$ cat src/rtl/ucomp_seq_pkg.sv
`default_nettype none
// +--------------------------------------------------------------------+
// | ucomp_seq_pkg : FSM encoding and size codes for the compare unit   |
// | Rev 1.0                                                            |
// +--------------------------------------------------------------------+
package ucomp_seq_pkg;

  typedef enum logic [1:0] {
    ST_IDLE = 2'd0,
    ST_CMP  = 2'd1,
    ST_DONE = 2'd2
  } state_t;

  localparam logic [1:0] SZ8  = 2'b00;
  localparam logic [1:0] SZ16 = 2'b01;
  localparam logic [1:0] SZ32 = 2'b10;

  // Index of the most significant byte that takes part in the compare.
  function automatic logic [1:0] top_idx(input logic [1:0] sz);
    case (sz)
      SZ8:     top_idx = 2'd0;
      SZ16:    top_idx = 2'd1;
      default: top_idx = 2'd3;
    endcase
  endfunction

endpackage : ucomp_seq_pkg
`default_nettype wire

$ cat src/rtl/ucomp_seq_cmp8.sv
`default_nettype none
// +--------------------------------------------------------------------+
// | ucomp8 : 8-bit unsigned magnitude comparator slice                 |
// | Rev 1.0                                                            |
// +--------------------------------------------------------------------+
module ucomp8 (
  input  logic [7:0] a,
  input  logic [7:0] b,
  output logic       agb,
  output logic       eq,
  output logic       bga
);

  assign agb = (a > b);
  assign eq  = (a == b);
  assign bga = (a < b);

endmodule : ucomp8
`default_nettype wire

$ cat src/rtl/ucomp_seq.sv
`default_nettype none
// +--------------------------------------------------------------------+
// | ucomp_seq : byte-serial unsigned compare, MSB byte first, early out|
// | Rev 1.0                                                            |
// +--------------------------------------------------------------------+
module ucomp_seq
  import ucomp_seq_pkg::*;
(
  input  logic        clk,
  input  logic        reset,
  input  logic        in_valid,
  output logic        in_ready,
  input  logic [31:0] a,
  input  logic [31:0] b,
  input  logic [1:0]  size,
  output logic        out_valid,
  input  logic        out_ready,
  output logic        agb,
  output logic        eq,
  output logic        bga,
  output logic        busy
);

  state_t      state, state_nxt;
  logic [1:0]  idx;
  logic [31:0] a_q, b_q;
  logic [1:0]  size_q;
  logic        agb_q, eq_q, bga_q;

  logic [4:0]  bit_base;
  logic [7:0]  a_byte, b_byte;
  logic        byte_live;
  logic        s_agb, s_eq, s_bga;

  // Bytes above the latched size are forced to zero so they can never decide.
  assign bit_base  = {idx, 3'b000};
  assign byte_live = (idx <= top_idx(size_q));
  assign a_byte    = byte_live ? a_q[bit_base +: 8] : 8'h00;
  assign b_byte    = byte_live ? b_q[bit_base +: 8] : 8'h00;

  ucomp8 u_slice (
    .a   (a_byte),
    .b   (b_byte),
    .agb (s_agb),
    .eq  (s_eq),
    .bga (s_bga)
  );

  always_ff @(posedge clk) begin
    if (reset) begin
      state <= ST_IDLE;
    end else begin
      state <= state_nxt;
    end
  end

  always_ff @(posedge clk) begin
    if (reset) begin
      idx    <= 2'd0;
      a_q    <= 32'd0;
      b_q    <= 32'd0;
      size_q <= SZ8;
      agb_q  <= 1'b0;
      eq_q   <= 1'b0;
      bga_q  <= 1'b0;
    end else begin
      case (state)
        ST_IDLE: begin
          if (in_valid) begin
            a_q    <= a;
            b_q    <= b;
            size_q <= size;
            idx    <= top_idx(size);
          end
        end
        ST_CMP: begin
          if (!s_eq) begin
            agb_q <= s_agb;
            bga_q <= s_bga;
            eq_q  <= 1'b0;
          end else if (idx == 2'd0) begin
            agb_q <= 1'b0;
            bga_q <= 1'b0;
            eq_q  <= 1'b1;
          end else begin
            idx <= idx - 2'd1;
          end
        end
        default: ;
      endcase
    end
  end

  always_comb begin
    state_nxt = state;
    case (state)
      ST_IDLE: if (in_valid) state_nxt = ST_CMP;
      ST_CMP:  if (!s_eq || idx == 2'd0) state_nxt = ST_DONE;
      ST_DONE: if (out_ready) state_nxt = ST_IDLE;
      default: state_nxt = ST_IDLE;
    endcase
  end

  always_comb begin
    in_ready  = (state == ST_IDLE);
    busy      = (state != ST_IDLE);
    out_valid = (state == ST_DONE);
    agb       = agb_q;
    eq        = eq_q;
    bga       = bga_q;
  end

endmodule : ucomp_seq
`default_nettype wire

$ cat config.mk
export PLATFORM = asap7
export DESIGN_NAME = ucomp_seq
export DESIGN_NICKNAME = d
export VERILOG_FILES = /design/src/rtl/ucomp_seq_pkg.sv /design/src/rtl/ucomp_seq_cmp8.sv /design/src/rtl/ucomp_seq.sv
export SDC_FILE = /design/constraint.sdc
export NUM_CORES = 1
export LEC_CHECK = 0
export ABC_CLOCK_PERIOD_IN_PS = 1030
export BUFFER_PORTS_ARGS = -buffer_cell BUFx4_ASAP7_75t_R
export CORE_ASPECT_RATIO = 2
export CORE_UTILIZATION = 30
export CORNER = TC
export CTS_CLUSTER_DIAMETER = 8
export CTS_CLUSTER_SIZE = 28
export DETAILED_ROUTE_END_ITERATION = 12
export SYNTH_ARGS = -nofsm -noshare
export SYNTH_HDL_FRONTEND = slang
export SYNTH_SLANG_ARGS = --single-unit
$ cat constraint.sdc
# times in ps, capacitances in fF
create_clock -name clk -period 1030 [get_ports clk]
set_clock_uncertainty 10 [all_clocks]
set_input_delay 206 -clock clk [delete_from_list [all_inputs] [get_ports clk]]
set_output_delay 206 -clock clk [all_outputs]
set_load 0.5 [all_outputs]
Word-level counts from Yosys, hierarchy flattened
Index checks and enable logic that the tools add are counted.
Widths: inputs -> output; s select.
{"block": "op_classes", "eq_ne": 11, "n_addsub": 1, "magnitude_cmp": 3, "reduce_logical": 12, "shifts": 2, "muxes": 17}
{"operator": "$shiftx 32x6->8", "n": 2}
{"operator": "$mux 8", "n": 2}
{"operator": "$mux 2", "n": 6}
{"operator": "$pmux 2 s2", "n": 3}
{"operator": "$eq 8x8->1", "n": 1}
{"operator": "$gt 8x8->1", "n": 1}
{"operator": "$logic_not 2->1", "n": 4}
{"operator": "$lt 8x8->1", "n": 1}
{"operator": "$ne 2x2->1 const B", "n": 4}
{"operator": "$eq 2x1->1 const B", "n": 3}
{"operator": "$pmux 2 s3", "n": 1}
{"operator": "$mux 1", "n": 5}
{"operator": "$ne 2x1->1 const B", "n": 2}
{"operator": "$reduce_and 2->1", "n": 2}
{"operator": "$reduce_and 4->1", "n": 1}
{"operator": "$reduce_bool 2->1", "n": 2}
{"operator": "$reduce_and 3->1", "n": 1}
{"operator": "$eq 2x2->1 const B", "n": 1}
{"operator": "$le 2x2->1", "n": 1}
{"operator": "$sub 2x1->2 const B", "n": 1}
{"operator": "$logic_not 1->1", "n": 1}
{"operator": "$logic_or 1x1->1", "n": 1}
{"block": "word_totals", "reg_bits": 73, "output_inout_bits": 6, "wordCells": 54}

Depth between registers and ports, before layout
Gate-level depths: netlist (run 1).
{"block": "depth", "word_depth": 9, "depth_mapped": 10, "depth_no_buf": 8}

Hierarchy
From an unflattened synthesis (run 1), not the netlist that was laid out.
{"block": "hier_totals", "cells_unflattened": 428, "hier_area_um2": 54.748}
{"module": "ucomp_seq", "cells_each": 394, "area_each_um2": 51.132, "seq_area_each_um2": 21.287, "instances": 1}
{"module": "ucomp8", "cells_each": 34, "area_each_um2": 3.616, "seq_area_each_um2": 0.000, "instances": 1}

Least setup slack after synthesis (run 1)
Ideal clock, no wire load.
{"block": "synth_path", "kind": "register to register", "from": "register idx[0]", "to": "register state[0]", "setup_time_ps": 20.2, "setup_slack_ps": 651.3, "stages_incl_launch_ff": 10, "period_less_slack_ps": 378.7, "arrival_time_ps": 348.5, "cell_sequence": "DFFHQNx1 > BUFx12f > BUFx3 > OA211x2 > OA211x2 > OR4x1 > OA31x2 > AOI211x1 > AO21x1 > AND3x2"}
{"block": "synth_between", "elab_chain_len": 7, "word_cells_on_any_way": 11, "cone_classes": "order compare (1); eq/ne (2); shift (2); mux (2); reduce/logical (4)"}
{"item": "start, declared", "line_no": "ucomp_seq.sv:25", "text": "logic [1:0] idx;"}
{"item": "start signal, assigned", "line_no": "ucomp_seq.sv:73", "text": "idx <= top_idx(size);"}
{"item": "start signal, assigned", "line_no": "ucomp_seq.sv:86", "text": "idx <= idx - 2'd1;"}
{"item": "$shiftx 32x6->8, or another cell as far along", "line_no": "ucomp_seq.sv:38", "text": "assign a_byte = byte_live ? a_q[bit_base +: 8] : 8'h00;"}
{"item": "$mux 8, on equally long branches", "line_no": "ucomp_seq.sv:38, ucomp_seq.sv:39"}
{"item": "$eq 8x8->1", "line_no": "ucomp_seq_cmp8.sv:15", "text": "assign eq = (a == b);"}
{"item": "$logic_not 1->1", "line_no": "ucomp_seq.sv:98", "text": "ST_CMP: if (!s_eq || idx == 2'd0) state_nxt = ST_DONE;"}
{"item": "$logic_or 1x1->1 (*)", "line_no": "ucomp_seq.sv:98"}
{"item": "$ne 2x2->1 (no line) (*)"}
{"item": "$reduce_and 3->1 (no line) (*)"}
{"item": "end signal, assigned", "line_no": "ucomp_seq.sv:53", "text": "state <= state_nxt;"}
{"item": "end, declared", "line_no": "ucomp_seq.sv:24", "text": "state_t state, state_nxt;"}
Every way passes the cells marked *; elsewhere a longest branch is shown, timed or not.
A chain may end at the register's enable or synchronous reset.

Worst setup path after layout (run 1)
{"block": "layout_path", "from": "register idx[1]", "to": "register state[0]"}
The elaborated chain is that of the path after synthesis.

==> metrics.txt, run 1 <==
r2r startpoint=idx[1]; Worst Path Required=around 1100 ps; Area Growth Syn to Fin=21.03%; number of global-route vias before repair=about 3800; P per Cell Area=~3700 nW/µm²; Worst setup startpoint=idx[1]; first-pass GRT wire length=about 1900 µm; Post-CTS Setup Inserts=0; Leak Pwr=roughly 55 nW; H-tree depth=3; n_diodes=0; # hold bufs at CTS=0; syn avg cell area=between 0.1 and 0.15 µm²; Ports=76; Worst Tran Pin Value=256.1 ps; M3 usage=about 15%; Syn. warnings=1; Clk Tree Root Cell=BUFx4; setup repair after global routing missed its margin=no; Core Box Area=179.6 µm²; Port Buffers=75; share of the synthesized area in the top cell type=38.81%; XOR/XNOR Fraction of Synth Area=under 10%; Post-layout nets=between 500 and 600; CP Class=reg -> reg; commonest cells after routing, fill and taps aside=OA211x2 (90), BUFx4 (84), DFFHQNx1 (72); Clock Path Buffers=2; CTS Buf Count=9; final hold violations=0; Worst Path Max Fanout=21; row count=70; M2 Usage GRT=10.43%; DRT iter0 DRCs=81; flops & latches, synth=73; Die Y=between 20 and 25 µm; Netlist cell types=29; worst hold path type=reg -> reg; final worst path period share=between 50% and 60%; synth top area cells=DFFHQNx1 (39%), OA211x2 (19%), NAND2x1 (11%); Max Clock Freq=roughly 1900 MHz; Vias/cell=6.167; Compound-Gate Fraction of Synth Area=30.25%; final setup violating endpoints=0; all-layer global routing usage=between 6 and 7%; 1st-pass router iterations=4; Final Critical Period=~520 ps; DIE AREA=roughly 240 µm²; main combinational cell family by area after synthesis=compound AO/OA/AOI/OAI gates; DRC violations left=0; M4 routing resource usage after global routing=1.530%; Detailed Route WL=between 1000 and 1500 µm; clk sinks=73; post-CTS sizing=0; fraction of registers with async set/reset=0%; CP arrival=roughly 560 ps; vias post-DR=between 3000 and 4000; status=finished, final reports clean; TNS Setup=0 ps; top_reg_cell synth=DFFHQNx1; Seq/Total Area, Yosys=38.81%; endpoint class of the critical path=flop; layer carrying the most global-route usage=M3; cell taking the most area after synthesis=DFFHQNx1; share of cells above drive strength 1=53.94%; Core Util, Final=between 30 and 40%; largest net degree at the start of global routing=just under 70; antenna-violating nets left=0; Hold WS=between 40 and 50 ps; TritonCTS clock tree=done; Worst-path clk slew=around 24 ps; simple-gate share of the synthesized area=about a fifth; Hold Crit Start=eq; post-DP HPWL=approximately 940 µm; later-pin clock latency in the skew report=approximately 65 ps; Max Cap Viol=0; mapped cell area=54.85 µm²; Post-Syn Nets=about 480; grt total ovfl=0; initial core utilization=between 30% and 40%; Slew headroom=19.98%; commonest non-fill, non-tap cell in the layout=OA211x2; CP startpoint kind=flop; Slew Limit Fails=0; cells after synthesis=approximately 410; Routed WL per cell=2.013 µm; Die Wd=around 12 µm; Adder-Cell Fraction of Synth Area=0%; Peak VDD IR=around 0.92 mV; routability cong.=between 0.5 and 0.6
[per-stage QoR]
stage	cells	setup slack, ps	total power (W)	cell area (µm²)
final	609	510.7	0.0002475	66.38
after global routing	609	494.7	0.0002545	66.38
after CTS	609	515.2	0.0002487	66.38
after detailed placement	593	512.3	0.0001712	63.79
after global placement	593	520.4	0.0001707	63.79
after floorplan	409	651.3	0.0001589	54.85
[final timing paths]
| path | slack, ps | endpoint | cells after the start |
|---|---|---|---|
| min reg2reg | 49 | eq | 1 |
| max | 511 | state[0] | 8 |
| min | 49 | eq | 1 |
| max reg2reg | 511 | state[0] | 8 |
[synthesized netlist by cell type (all sizes together) (2+ instances only)]
cell type  count
XNOR2          5
OR4            3
AO221          2
OR3            3
AND3           3
AO21           8
INV           33
BUF           33
OA211         90
DFFHQN        73
OR2           26
AO211          7
OA21          11
NOR2          10
AOI21          4
NAND2         71
OAI21          2
AND2          14
AOI211         6
[layout make-up]
type / count / area, µm²
Clock inverter: 3 / 0.2479
Multi-Input combinational cell: 270 / 29.10
Fill cell: 892 / 113.2
Clock buffer: 13 / 2.347
Sequential cell: 73 / 21.30
Timing Repair Buffer: 77 / 7.829
Tap cell: 140 / 4.082
Inverter: 33 / 1.473
[power by group]
part	total (W)	switching [W]	leakage, nW	internal [W]
Sequential	0.000102	0.00000830	16.6	0.0000941
Combinational	0.0000654	0.0000266	34.9	0.0000387
Clock	0.0000797	0.0000320	3.64	0.0000477
Total	0.000247	0.0000669	55.1	0.000181
[cells by family (layout without fill, tap and decap cells)]
group | count (synthesis) | after routing
compound gates | 133 | 133
simple gates | 132 | 132
flops | 73 | 73
buf+inv | 66 | 126
xor+xnor | 5 | 5
[sequential cells by signal, indices dropped and copies added, names as in the netlist]
name,cells
agb,1
eq,1
b_q,32
a_q,32
size_q,2
bga,1
idx,2
state,2
[critical path, stage by stage, from the launching register on]
cell and delay, ps:
DFFHQNx1 115, INVx1 88, OA211x2 76, OA211x2 37, OR4x1 44, OA31x2 30
AOI211x1 45, AO21x1 31, AND3x2 28
[layer usage]
layer,up-vias,part of all wire [%],routed length (µm)
M3,160,57,694
M6,0,0,0
M7,-,0,0
M2,2003,33,403
M5,0,6.0,73
M4,58,4.4,54
M1,1535,-,-
No activity file was read; power rests on OpenSTA's default activity.
==> run 2, diff against run 1 <==
--- a/config.mk
+++ b/config.mk
@@ -5,7 +5,7 @@
 export SDC_FILE = /design/constraint.sdc
 export NUM_CORES = 1
 export LEC_CHECK = 0
-export ABC_CLOCK_PERIOD_IN_PS = 1030
+export ABC_CLOCK_PERIOD_IN_PS = 445
 export BUFFER_PORTS_ARGS = -buffer_cell BUFx4_ASAP7_75t_R
 export CORE_ASPECT_RATIO = 2
 export CORE_UTILIZATION = 30
==> constraint.sdc (replaced) <==
# times in ps, capacitances in fF
create_clock -name clk -period 445 [get_ports clk]
set_clock_uncertainty 10 [all_clocks]
set_input_delay 89 -clock clk [delete_from_list [all_inputs] [get_ports clk]]
set_output_delay 89 -clock clk [all_outputs]
set_load 0.5 [all_outputs]
==> run 2 against run 1 <==
Against the previous run:
- utilization shrank 0.073 points
- via count rose by 0.53%
- critical path type unchanged
- worst hold slack got worse by 14 ps
- combinational power grew 140%
==> metrics.txt, run 2 (synthesized netlist as in run 1, its figures left out) <==
post-DP HPWL=924 µm (was 937.4 µm); commonest cells after routing, fill and taps aside=OA211x2 (90), BUFx4 (84), DFFHQNx1 (72) (unchanged); initial core utilization=30.54% (unchanged); Max Cap Viol=0 (unchanged); all-layer global routing usage=6.346% (was 6.218%); P per Cell Area=8084 nW/µm² (was 3728 nW/µm²); Net Switching=0.0001503 W (was 0.00006689 W); fill cell count=910 (was 892); CP Class=reg -> reg (unchanged); Die Wd=11.56 µm (unchanged); Post-layout nets=537 (was 534); TritonCTS clock tree=done (unchanged); status=finished, final reports clean (unchanged); Logic pwr share=29.5% (was 26.4%); CTS Buf Count=9 (unchanged); Detailed Route WL=1231 µm (was 1226 µm); setup repair after global routing missed its margin=no (unchanged); Post-CTS Setup Inserts=0 (unchanged); DRT iter0 DRCs=99 (was 81); Max Clock Freq=2464 MHz (was 1926 MHz); Peak VDD IR=2.506 mV (was 0.9236 mV); Clock Path Buffers=2 (unchanged); P_int=0.0003852 W (was 0.0001805 W); Vias/cell=6.170 (was 6.167); Slew Limit Fails=0 (unchanged); H-tree depth=3 (unchanged); Ports=76 (unchanged); commonest non-fill, non-tap cell in the layout=OA211x2 (unchanged); routability cong.=0.5510 (was 0.5689); endpoint class of the critical path=flop (unchanged); TNS Setup=0 ps (unchanged); clk sinks=73 (unchanged); Worst Path Max Fanout=62 (was 21); share of cells above drive strength 1=54.24% (was 53.94%); largest net degree at the start of global routing=107 (was 69); grt total ovfl=0 (unchanged); Worst Path Required=498 ps (was 1075 ps); vias post-DR=3776 (was 3756); Pwr Total=0.0005355 W (was 0.0002475 W); 1st-pass router iterations=3 (was 4); later-pin clock latency in the skew report=64 ps (was 65 ps); biggest regs=a_q x32, b_q x32 (unchanged); # hold bufs at CTS=0 (unchanged); Clock power frac=27.4% (was 32.2%); Core Box Area=179.6 µm² (unchanged); Die Y=21.12 µm (unchanged); Area Growth Syn to Fin=20.79% (was 21.03%); antenna-violating nets left=0 (unchanged); post-CTS sizing=0 (unchanged); Clk Tree Root Cell=BUFx4 (unchanged); n_diodes=0 (unchanged); final hold violations=0 (unchanged); DP Area=64.28 µm² (was 63.79 µm²); sequential group share of total power=43.1% (was 41.4%); Leak Pwr=55.14 nW (was 55.11 nW); DRC violations left=0 (unchanged); number of global-route vias before repair=3769 (unchanged); DIE AREA=244.2 µm² (unchanged); Worst Tran Pin Value=211.4 ps (was 256.1 ps); Routed WL per cell=2.011 µm (was 2.013 µm); first-pass GRT wire length=1928 µm (was 1888 µm); final worst path period share=91.20% (was 50.42%); CP startpoint kind=flop (unchanged); CP arrival=458 ps (was 564 ps); Final Critical Period=405.8 ps (was 519.3 ps); Worst-path clk slew=24 ps (about the same); Net Sw Frac=28.07% (was 27.03%); row count=70 (unchanged); fin area=66.25 µm² (was 66.38 µm²); worst hold path type=in -> reg (was reg -> reg); final setup violating endpoints=0 (unchanged); Port Buffers=75 (unchanged); Slew headroom=33.95% (was 19.98%)
==> run 2: cell count changes in the layout (fill, tap and decap cells not counted), sizes merged <==
| cell | previous run | this run |
|---|---|---|
| BUF | 90 | 93 |
==> run 2: per-layer routing <==
| layer | share of wire [%] | vias up | track usage (%) | wire length, µm |
|---|---|---|---|---|
| M1 | - | 1541 | - | - |
| M2 | 32 | 2032 | 10.75 | 400 |
| M3 | 57 | 145 | 14.59 | 700 |
| M4 | 4.4 | 58 | 1.710 | 54 |
| M5 | 6.2 | 0 | 3.519 | 76 |
| M6 | 0 | 0 | 0 | 0 |
| M7 | 0 | - | 0 | 0 |
==> run 2: cell type report <==
cell class                 instances  area [µm²]  area share (%)
sequential                        73       21.30           32.15
timing repair buffer              80       8.325           12.57
multi-input combinational        270       29.10           43.93
inverter                          33       1.473           2.223
clock buffer                      13       1.750           2.641
clock inverter                     3      0.2187          0.3301
tap                              140       4.082           6.162
==> run 2: power by group through the flow <==
stage                     registers, W  clock network, W  logic, W
after floorplan               0.000236                 0  0.000132
after global placement        0.000239                 0  0.000156
after detailed placement      0.000239                 0  0.000158
after CTS                     0.000231          0.000149  0.000158
after global routing          0.000232          0.000154  0.000166
final                         0.000231          0.000147  0.000158
==> run 2: stage by stage <==
stage          instances  setup WS (ps)  utilization [%]  hold slack, ps
2_1_floorplan        409          66.33                -           46.62
3_3_place_gp         596          47.00            35.79           49.36
3_5_place_dp         596          43.27            35.79           49.50
4_1_cts              612          45.23            36.88           32.48
5_1_grt              612          33.35            36.88           31.51
6_report             612          39.18            36.88           35.24
==> run 2: path summary, 6_finish.rpt <==
check / slack [ps] / start / endpoint / depth (start not counted)
setup / recovery: 39 / idx[0] / idx[0] / 10
hold / removal: 35 / reset / bga / 2
setup reg to reg: 39 / idx[0] / idx[0] / 10
hold reg to reg: 49 / eq / eq / 1
==> run 2: worst max-delay path, cell delays in order (launching register included) <==
cell	delay (ps)
DFFHQNx2	62
BUFx10	39
AND2x2	37
AO211x2	27
OA211x2	41
OR4x1	45
OA31x2	30
AOI211x1	28
BUFx3	30
NAND2x1	10
OA211x2	31
==> run 3, diff against run 2 <==
--- a/config.mk
+++ b/config.mk
@@ -15,4 +15,6 @@
 export DETAILED_ROUTE_END_ITERATION = 12
 export SYNTH_ARGS = -nofsm -noshare
 export SYNTH_HDL_FRONTEND = slang
+export SYNTH_HIERARCHICAL = 1
+export SYNTH_MINIMUM_KEEP_SIZE = 0
 export SYNTH_SLANG_ARGS = --single-unit
==> run 3 against run 2 <==
Against the previous run:
- first-iteration DRC count shrank 23%
- sequential power is essentially flat
- register-to-register slack lost 22 ps
- non-clock buffer count grew 5
- worst setup slack lost 22 ps
- final cell count grew 3.8%
- fmax shrank 5.1%
- power grew 2.3%
- area after synthesis shrank 0.19%
- count of clock-buffer cells in the layout shrank 1
- wire length shrank 3.5%
- critical path type unchanged
- highest routed layer unchanged
==> metrics.txt, run 3 <==
share of the synthesized area in the top cell type=38.88% (was 38.81%); row count=70 (unchanged); Worst Tran Pin Value=203.5 ps (was 211.4 ps); Slew headroom=36.39% (was 33.95%); flops & latches, synth=73 (unchanged); Largest stage delay, worst path=79 ps (was 62 ps); antenna-violating nets left=0 (unchanged); Worst Path Required=490 ps (was 498 ps); Max Clock Freq=2339 MHz (was 2464 MHz); cell with the most instances after synthesis=OA211x2 (unchanged); most frequent cell on the critical path=OA211x2 (unchanged); grt total ovfl=0 (unchanged); Max Cap Viol=0 (unchanged); CP cell instances=BUFx6f > NAND2x1 > OA211x2 > OA21x2 > XNOR2x1 > AND4x1 > AND4x2 > INVx1 > OA211x2 > OAI22x1 > AND2x2 (was BUFx10 > AND2x2 > AO211x2 > OA211x2 > OR4x1 > OA31x2 > AOI211x1 > BUFx3 > NAND2x1 > OA211x2); Clk Tree Root Cell=BUFx4 (unchanged); CP startpoint kind=flop (unchanged); all-layer global routing usage=6.111% (was 6.346%); fraction of registers with async set/reset=0% (unchanged); WHS Path Cells=2 (unchanged); CP Class=reg -> reg (unchanged); initial core utilization=30.48% (was 30.54%); H-tree depth=3 (unchanged); Port Buffers=75 (unchanged); # hold bufs at CTS=0 (unchanged); Worst Path Max Fanout=34 (was 62); Post-CTS Setup Inserts=0 (unchanged); fill cell count=890 (was 910); Worst-path clk slew=24 ps (about the same); biggest regs=a_q x32, b_q x32 (unchanged); Detailed Route WL=1188 µm (was 1231 µm); 1st-pass router iterations=4 (was 3); worst reg2reg setup slack=17 ps (was 39 ps); number of global-route vias before repair=3801 (was 3769); reg2reg end=bga (was idx[0]); largest net degree at the start of global routing=71 (was 107); multi-input logic area=28.01 µm² (was 29.10 µm²); commonest cells after routing, fill and taps aside=OA211x2 (101), BUFx4 (84), DFFHQNx1 (72) (was OA211x2 (90), BUFx4 (84), DFFHQNx1 (72)); Peak VDD IR=2.950 mV (was 2.506 mV); DP Area=64.43 µm² (was 64.28 µm²); share of cells above drive strength 1=55.56% (was 54.24%); Vias/cell=5.969 (was 6.170); later-pin clock latency in the skew report=65 ps (was 64 ps); Core Util, Final=37.00% (was 36.88%); setup repair after global routing missed its margin=no (unchanged); DRT iter0 DRCs=76 (was 99); r2r worst-path depth=11 (was 10); post-CTS sizing=0 (unchanged); Hold WS=30.28 ps (was 35.24 ps); post-DP HPWL=918.3 µm (was 924 µm); endpoint class of the critical path=flop (unchanged); worst hold path type=in -> reg (unchanged); hold endpoint=idx[1] (was bga); DRC violations left=0 (unchanged); clk sinks=73 (unchanged); first-pass GRT wire length=1889 µm (was 1928 µm); final setup violating endpoints=0 (unchanged); Slew Limit Fails=0 (unchanged); Area Growth Syn to Fin=21.41% (was 20.79%); status=finished, final reports clean (unchanged); Hold Crit Start=reset (unchanged); Routed WL per cell=1.871 µm (was 2.011 µm); top_reg_cell synth=DFFHQNx1 (unchanged); Critical-path top delay cell=DFFHQNx2 (unchanged); syn avg cell area=0.1279 µm² (was 0.1341 µm²); Leak Pwr=56.75 nW (was 55.14 nW); Netlist cell types=30 (was 29); P per Cell Area=8243 nW/µm² (was 8084 nW/µm²); Seq/Total Area, Yosys=38.88% (was 38.81%); DIE AREA=243.8 µm² (was 244.2 µm²); CP arrival=472 ps (was 458 ps); synth top area cells=DFFHQNx1 (39%), OA211x2 (22%), NAND2x1 (11%) (was DFFHQNx1 (39%), OA211x2 (19%), NAND2x1 (11%)); fin area=66.47 µm² (was 66.25 µm²); cells after synthesis=428 (was 409); final hold violations=0 (unchanged); mapped cell area=54.75 µm² (was 54.85 µm²); CTS Buf Count=9 (unchanged); TNS Setup=0 ps (unchanged); Die Y=21.10 µm (was 21.12 µm); vias post-DR=3790 (was 3776); n_diodes=0 (unchanged); Post-Syn Nets=498 (was 479); cell taking the most area after synthesis=DFFHQNx1 (unchanged); Syn. warnings=33 (was 1); TritonCTS clock tree=done (unchanged); Inst Count DP=619 (was 596); Final Critical Period=427.5 ps (was 405.8 ps); final worst path period share=96.07% (was 91.20%); r2r startpoint=idx[1] (was idx[0]); Core Box Area=179.6 µm² (unchanged); Ports=76 (unchanged); commonest cells in the netlist=OA211x2 (101), DFFHQNx1 (73), NAND2x1 (67) (was OA211x2 (90), DFFHQNx1 (73), NAND2x1 (71)); Reg area=21.30 µm² (unchanged); Post-layout nets=560 (was 537); Clock Path Buffers=2 (unchanged); Die Wd=11.55 µm (was 11.56 µm); routability cong.=0.5487 (was 0.5510); Post-Layout Cell Count=635 (was 612); commonest non-fill, non-tap cell in the layout=OA211x2 (unchanged)
-- run 3: changes by cell type in the layout (fill, tap and decap cells not counted), moves of 8 or more --
cell	delta
OA21x2	+12
OA211x2	+11
INVx1	+21
NOR2x1	-8
-- run 3: critical path, delay by kind of cell (launching register included) --
kind | cells | cell delay (ps)
DFF | 1 | 79
buffers and inverters | 2 | 59
xor gates and xnor gates | 1 | 24
AOI/OAI and AO/OA | 4 | 113
and+or+nand+nor | 4 | 124
-- run 3: kinds of logic after synthesis --
logic type / count (synthesis) / synth area share (%)
buf+inv: 88 / 9.960
fa+ha+maj: 1 / 0.2397
xor+xnor: 8 / 2.503
flops: 73 / 38.88
simple gates: 125 / 20.37
compound gates: 133 / 28.04
-- run 3: area by class of cell --
cell class              count  share of cell area [%]
inverters                  54                   3.597
repair buffers             85                   13.01
multi-input cells         267                   42.14
well taps                 140                   6.142
clock buffers              12                   2.522
flip-flops and latches     73                   32.05
clock inverters             4                  0.5484
-- run 3: layer usage --
metal / routed length, µm / vias up / track usage (%)
M1: - / 1572 / -
M2: 387 / 1983 / 10.85
M3: 652 / 183 / 13.62
M4: 85 / 52 / 2.051
M5: 63 / 0 / 3.063
M6: 0 / 0 / 0
M7: 0 / - / 0
-- run 3: worst max-delay path by stage --
stage	start	end	depth (start not counted)	slack (ps)
after floorplan	idx[1]	agb	13	27
after global placement	idx[1]	bga	11	25
after detailed placement	idx[1]	bga	11	16
after CTS	idx[1]	bga	11	21
after global routing	idx[1]	bga	11	7
final	idx[1]	bga	11	17
-- run 3: stage by stage --
| step | worst slack [ps] | total power, W |
|---|---|---|
| 4_1_cts | 20.52 | 0.0005517 |
| 3_5_place_dp | 16.09 | 0.0004056 |
| 3_3_place_gp | 25.13 | 0.0004043 |
| 2_1_floorplan | 26.67 | 0.0003757 |
| 5_1_grt | 7.384 | 0.0005653 |
| 6_report | 17.48 | 0.0005479 |
-- run 3: report_power, final --
part	internal [W]	total (W)	leakage, nW	switching (W)
sequential	0.000218	0.000231	16.6	0.0000128
clock	0.0000769	0.000151	2.67	0.0000738
combinational	0.0000958	0.000166	37.5	0.0000702
total	0.000391	0.000548	56.8	0.000157
